===== config.mk =====
export PLATFORM = ihp-sg13g2
export DESIGN_NAME = tree_space_arbiter
export DESIGN_NICKNAME = d
export VERILOG_FILES = /design/src/rtl/tree_space_arbiter_pkg.sv /design/src/rtl/tree_space_arbiter_rr_arbiter.sv /design/src/rtl/tree_space_arbiter.sv
export SDC_FILE = /design/constraint.sdc
export NUM_CORES = 1
export LEC_CHECK = 0
export BUFFER_PORTS_ARGS = -buffer_cell sg13g2_buf_2
export CORE_MARGIN = 20
export CORE_UTILIZATION = 45
export DETAILED_ROUTE_END_ITERATION = 7
export GPL_TIMING_DRIVEN = 1
export PLACE_DENSITY = 0.85
export SLEW_MARGIN = 20
export SYNTH_ARGS = -nofsm -noshare
export SYNTH_HDL_FRONTEND = slang
export SYNTH_SLANG_ARGS = --single-unit

===== constraint.sdc =====
create_clock -name aclk -period 1.9 [get_ports aclk]
set_clock_uncertainty 0.15 [all_clocks]
set_input_delay 0.38 -clock aclk [delete_from_list [all_inputs] [get_ports aclk]]
set_output_delay 0.38 -clock aclk [all_outputs]
set_load 0.01 [all_outputs]

===== src/rtl/tree_space_arbiter_pkg.sv =====
// Shared types and constants for the tree space arbiter.
package tree_space_pkg;

    typedef enum logic [1:0] {IDLE, ALLOC, FREE} state_t;
    typedef enum logic {OP_ALLOC, OP_FREE} op_t;

    localparam int unsigned ROOT_ADDR   = 0;
    localparam int unsigned MAX_CLIENTS = 8;

endpackage


===== src/rtl/tree_space_arbiter_rr_arbiter.sv =====
// Combinational round-robin picker: first requesting client at or after ptr, wrapping.
module rr_arbiter #(
    parameter int unsigned NB_CLIENTS = 2,
    parameter int unsigned PTR_W      = $clog2(NB_CLIENTS)
) (
    input  logic [NB_CLIENTS-1:0] req,
    input  logic [PTR_W-1:0]      ptr,
    output logic [NB_CLIENTS-1:0] grant,
    output logic [PTR_W-1:0]      grant_idx
);

    int unsigned idx;
    logic        found;

    always_comb begin
        grant     = '0;
        grant_idx = '0;
        found     = 1'b0;
        idx       = 0;
        for (int unsigned k = 0; k < NB_CLIENTS; k++) begin
            idx = (32'(ptr) + k) % NB_CLIENTS;
            if (!found && req[idx]) begin
                found      = 1'b1;
                grant[idx] = 1'b1;
                grant_idx  = PTR_W'(idx);
            end
        end
    end

endmodule


===== src/rtl/tree_space_arbiter.sv =====
// Shares one tree space manager between NB_CLIENTS engines (alloc/free channels).
// Optional occupancy statistics: define TREE_SPACE_ARBITER_STATS_EN.
module tree_space_arbiter
    import tree_space_pkg::*;
#(
    parameter int unsigned RAM_ADDR_WIDTH = 16,
    parameter int unsigned NB_CLIENTS     = 2
) (
    input  logic                               aclk,
    input  logic                               aresetn,
    input  logic [NB_CLIENTS-1:0]              cli_req_valid,
    output logic [NB_CLIENTS-1:0]              cli_req_ready,
    output logic [RAM_ADDR_WIDTH-1:0]          cli_req_addr,
    input  logic [NB_CLIENTS-1:0]              cli_free_valid,
    output logic [NB_CLIENTS-1:0]              cli_free_ready,
    input  logic [NB_CLIENTS*RAM_ADDR_WIDTH-1:0] cli_free_addr,
    output logic                               cli_full,
    output logic                               mgr_req_valid,
    input  logic                               mgr_req_ready,
    input  logic [RAM_ADDR_WIDTH-1:0]          mgr_req_addr,
    output logic                               mgr_free_valid,
    input  logic                               mgr_free_ready,
    output logic [RAM_ADDR_WIDTH-1:0]          mgr_free_addr,
    input  logic                               mgr_full
`ifdef TREE_SPACE_ARBITER_STATS_EN
    ,
    output logic [RAM_ADDR_WIDTH:0]            stat_occupancy,
    output logic                               stat_err
`endif
);

    localparam int unsigned PTR_W = $clog2(NB_CLIENTS);
    localparam int unsigned W     = RAM_ADDR_WIDTH;

    state_t                  state;
    op_t                     last_op;
    logic [NB_CLIENTS-1:0]   grant;
    logic [PTR_W-1:0]        grant_idx;
    logic [PTR_W-1:0]        rr_alloc;
    logic [PTR_W-1:0]        rr_free;
    logic [PTR_W-1:0]        next_ptr;

    logic [NB_CLIENTS-1:0]   alloc_cand;
    logic [NB_CLIENTS-1:0]   alloc_grant;
    logic [NB_CLIENTS-1:0]   free_grant;
    logic [PTR_W-1:0]        alloc_idx;
    logic [PTR_W-1:0]        free_idx;
    logic                    pick_alloc;
    logic                    pick_free;

    assign alloc_cand = mgr_full ? '0 : cli_req_valid;

    rr_arbiter #(.NB_CLIENTS(NB_CLIENTS)) u_alloc_arb (
        .req       (alloc_cand),
        .ptr       (rr_alloc),
        .grant     (alloc_grant),
        .grant_idx (alloc_idx)
    );

    rr_arbiter #(.NB_CLIENTS(NB_CLIENTS)) u_free_arb (
        .req       (cli_free_valid),
        .ptr       (rr_free),
        .grant     (free_grant),
        .grant_idx (free_idx)
    );

    // Both channels pending: free wins when full, otherwise alternate against last_op.
    always_comb begin
        pick_alloc = 1'b0;
        pick_free  = 1'b0;
        if (|cli_free_valid && |alloc_cand) begin
            if (mgr_full || last_op == OP_ALLOC) pick_free  = 1'b1;
            else                                 pick_alloc = 1'b1;
        end else begin
            pick_free  = |cli_free_valid;
            pick_alloc = |alloc_cand;
        end
    end

    assign next_ptr       = (grant_idx == PTR_W'(NB_CLIENTS - 1)) ? '0 : grant_idx + 1'b1;
    assign cli_req_ready  = (state == ALLOC && mgr_req_ready)  ? grant : '0;
    assign cli_free_ready = (state == FREE  && mgr_free_ready) ? grant : '0;
    assign cli_req_addr   = mgr_req_addr;
    assign cli_full       = mgr_full;

    always_ff @(posedge aclk or negedge aresetn) begin
        if (!aresetn) begin
            state          <= IDLE;
            last_op        <= OP_FREE;
            grant          <= '0;
            grant_idx      <= '0;
            rr_alloc       <= '0;
            rr_free        <= '0;
            mgr_req_valid  <= 1'b0;
            mgr_free_valid <= 1'b0;
            mgr_free_addr  <= RAM_ADDR_WIDTH'(ROOT_ADDR);
        end else begin
            case (state)
                IDLE: begin
                    if (pick_free) begin
                        state          <= FREE;
                        grant          <= free_grant;
                        grant_idx      <= free_idx;
                        mgr_free_valid <= 1'b1;
                        mgr_free_addr  <= cli_free_addr[free_idx*W +: W];
                    end else if (pick_alloc) begin
                        state         <= ALLOC;
                        grant         <= alloc_grant;
                        grant_idx     <= alloc_idx;
                        mgr_req_valid <= 1'b1;
                    end
                end
                ALLOC: begin
                    if (mgr_req_ready) begin
                        state         <= IDLE;
                        mgr_req_valid <= 1'b0;
                        last_op       <= OP_ALLOC;
                        rr_alloc      <= next_ptr;
                        grant         <= '0;
                    end
                end
                FREE: begin
                    if (mgr_free_ready) begin
                        state          <= IDLE;
                        mgr_free_valid <= 1'b0;
                        last_op        <= OP_FREE;
                        rr_free        <= next_ptr;
                        grant          <= '0;
                    end
                end
                default: state <= IDLE;
            endcase
        end
    end

`ifdef TREE_SPACE_ARBITER_STATS_EN
    localparam logic [RAM_ADDR_WIDTH:0] OCC_MAX = {1'b1, {RAM_ADDR_WIDTH{1'b0}}};

    logic alloc_hs;
    logic free_hs;

    assign alloc_hs = (state == ALLOC) && mgr_req_ready;
    assign free_hs  = (state == FREE)  && mgr_free_ready;

    always_ff @(posedge aclk or negedge aresetn) begin
        if (!aresetn) begin
            stat_occupancy <= '0;
            stat_err       <= 1'b0;
        end else if (alloc_hs) begin
            if (stat_occupancy != OCC_MAX) stat_occupancy <= stat_occupancy + 1'b1;
        end else if (free_hs) begin
            if (stat_occupancy == '0) stat_err       <= 1'b1;
            else                      stat_occupancy <= stat_occupancy - 1'b1;
        end
    end
`endif

endmodule


==> qor.csv <==
stage;metric;value;unit
floorplanning;die_area;13500;um^2
synthesis;ys.warnings.count;1;
synthesis;synth_top_area_share;0.486;
worst_setup_path;worst_setup_path_start_kind;register;
synthesis;muxShareOfSynthArea;0.243;
worst_setup_path;rr_worst_depth;5;
synthesis;synth_area_leaders;dfrbpq_1, mux2_1, buf_1, a21oi_1, buf_16;
grt;grt_overflow;0;
route;remaining_drc_errors;0;
worst_hold_path;whs_endpoint;rr_alloc$_DFFE_PN0P_;
job;cap_violations;0;
worst_setup_path;slowest_stage;dfrbpq_1;
route;wire_per_inst;27.4;um
finish;nets;250;
synthesis;mappedNetlistNets;192;
worst_setup_path;worstPathArrival;1010;ps
worst_setup_path;worstPathRequired;1370;ps
synthesis;synth_comb_area_leader;multiplexers;
worst_setup_path;crit_family;simple AND/OR/NAND/NOR gates;
power_and_ir_drop;peakVddDrop;2960;uV
grt;antenna_found_initial;0;
floorplanning;die_w;116;um
clock_network;root_buffer;buf_4;
finish;largestRegisters;mgr_free_addr: 16 flops, grant: 2 flops, state: 2 flops;
worst_setup_path;worstPathCellList;nor2b_1, and2_1, and2_1, buf_2;
worst_setup_path;crit_path_max_fanout;7;
sta;setup-tns-final;0;ps
power_and_ir_drop;total_power;2.13;mW
sta;hold_viol;0;
worst_setup_path;rr_startpoint;last_op$_DFFE_PN1P_;
sta;drv_slew;0;
sta;finalSetupViolCount;0;
synthesis;synth_ff_type;dfrbpq_1;
route;vias_per_cell;5.50;
floorplanning;io-pin-count;96;
finish;multi_input_area;1070;um^2
clock_network;cts.clk_slew.worst_paths;50;ps
worst_hold_path;min_from;grant_idx$_DFFE_PN0P_;
floorplanning;dieHeight;116;um
worst_hold_path;holdPathStages;1;
synthesis;synth_area;2620;um^2
finish;diodes;0;
clock_network;cts_tree;done;
clock_network;holdBufCountCts;0;
finish;largest_register_ff_count;16;
worst_setup_path;cp_common_cell;and2_1;
place;numPortBuffers;63;
route;drt-metal2-wl;3010;um
worst_setup_path;slowest_delay;250;ps
synthesis;synth_simple_gate_area_frac;0.0920;
worst_setup_path;path_buf_inv;1;
sta;max_freq;0.647;GHz
sta;drv_fanout;0;
finish;largest-register;mgr_free_addr;
route;dr.first_iter.drc_count;63;
clock_network;cts_buffers;5;
power_and_ir_drop;power_density;677;nW/um^2
clock_network;cts_setup_buffers;0;
worst_setup_path;cp-end-kind;output pin;
clock_network;cts_max_level;2;
finish;fillers;290;
synthesis;avgSynthCellArea;19.4;um^2
sta;slew_headroom;0.914;
sta;post-route-period-util;0.813;
worst_setup_path;reg2reg_to;mgr_free_addr[5]$_DFFE_PN0P_;
sta;rsz0062_at_grt;false;
worst_setup_path;path_class;register to output pin;
route;wl_metal4;89;um
finish;area_growth;19.9;%
worst_hold_path;worstHoldPathType;register to register;
clock_network;cts_resized;0;
place;hpwl;4550;um
sta;min_period;1540;ps
power_and_ir_drop;leakagePower;165;nW
grt;grt_max_degree;9;
synthesis;synth_xor_area_frac;0;
synthesis;synth-seq-cells;26;
place;routabilityCongestion;0.592;
route;ant_nets;0;
clock_network;insertion_delay;190;ps
route;metal3_length;2180;um
synthesis;yosysUniqueCellTypes;27;
sta;worst_pin_slew;217;ps
synthesis;yosysTopAreaCell;dfrbpq_1;
route;num_vias;1062;
grt;grt_pass1_wl;8220;um
floorplanning;num_rows;19;
route;routed_wl;5280;um
synthesis;synth.most_common_cell;mux2_1;
clock_network;clock_path_buffers;2;
grt;grt_util_all_layers;0.0557;
clock_network;numClockSinks;26;
synthesis;yosys-top-cells-count;mux2_1, dfrbpq_1, buf_1;
finish;register_area;1270;um^2
finish;layout-drive-gt1-share;0.394;
worst_setup_path;ff2ff_setup_slack;530;ps
route;drt_first_pass_iters;4;
synthesis;yosysSeqAreaShare;0.486;
synthesis;syn_inst;135;
status;outcome;finished, final reports clean;
floorplanning;initial_utilization;0.481;
floorplanning;coreArea;5450;um^2
floorplanning;tap_cells;0;
synthesis;synth-compound-area-share;0.0747;
grt;grt_pass1_vias;1220;
## metal layers
metal	global-route usage	up-vias	share of wire
Metal1	-	586	-
Metal2	0.143	457	0.57
Metal5	0	-	0
Metal4	0.00279	0	0.017
Metal3	0.0846	19	0.41
## power breakdown
group | switching, mW | total [mW] | internal [mW]
sequential | 0.111 | 1.22 | 1.11
clock | 0.105 | 0.205 | 0.100
combinational | 0.298 | 0.706 | 0.408
## logic make-up (layout without fill, tap and decap cells)
kind of cell    after synthesis  count (layout)
compound gates               18              18
simple gates                 26              26
mux                          35              35
buf+inv                      30              88
flops                        26              26
## area by class of cell
cell class / count / share of cell area
clock buffers: 5 / 0.0231
clock inverters: 2 / 0.00346
inverters: 10 / 0.0231
multi-input cells: 79 / 0.342
flip-flops and latches: 26 / 0.405
repair buffers: 71 / 0.203
## worst register-to-register path, stage by stage (launching register included)
cell	delay, ps
dfrbpq_1	220
or2_1	120
o21ai_1	170
nand3b_1	170
buf_1	210
mux2_1	210
## how the worst max path moves through the flow
stage | cells past startpoint | end | startpoint | slack (ps)
global placement | 6 | mgr_free_addr[5]$_DFFE_PN0P_ | mgr_full | 350
finish | 4 | cli_free_ready[0] | state[0]$_DFFE_PN0P_ | 360
floorplan | 6 | mgr_free_addr[0]$_DFFE_PN0P_ | mgr_full | 590
detailed placement | 6 | mgr_free_addr[5]$_DFFE_PN0P_ | mgr_full | 290
global route | 4 | cli_free_ready[1] | state[0]$_DFFE_PN0P_ | 250
CTS | 4 | cli_free_ready[0] | state[0]$_DFFE_PN0P_ | 360
## stage by stage
step	instance area [um^2]	hold WS, ps	instances	util	worst slack [ps]
2_1_floorplan	2620	110	135	-	592
3_3_place_gp	3060	128	186	0.562	355
3_5_place_dp	3060	138	186	0.562	292
4_1_cts	3140	152	193	0.577	362
5_1_grt	3140	171	193	0.577	253
6_report	3140	144	193	0.577	355
## cells in the final DEF (no fill, tap or decap)
| cell type | count |
|---|---|
| inv_1 | 10 |
| and3_1 | 1 |
| a21oi_1 | 7 |
| a221oi_1 | 3 |
| nand2_1 | 1 |
| o21ai_1 | 4 |
| a21o_1 | 3 |
| or2_2 | 1 |
| nor2_2 | 1 |
| inv_4 | 1 |
| dfrbpq_1 | 26 |
| or2_1 | 2 |
| nand3b_1 | 1 |
| buf_4 | 6 |
| nor2_1 | 4 |
| buf_2 | 64 |
| nor2b_1 | 1 |
| mux2_2 | 1 |
| and2_1 | 4 |
| buf_1 | 6 |
| nand4_1 | 2 |
| inv_8 | 1 |
| nand2b_1 | 4 |
| a21oi_2 | 1 |
| nor3_1 | 4 |
| mux2_1 | 34 |
No activity file was read; power rests on OpenSTA's default activity.
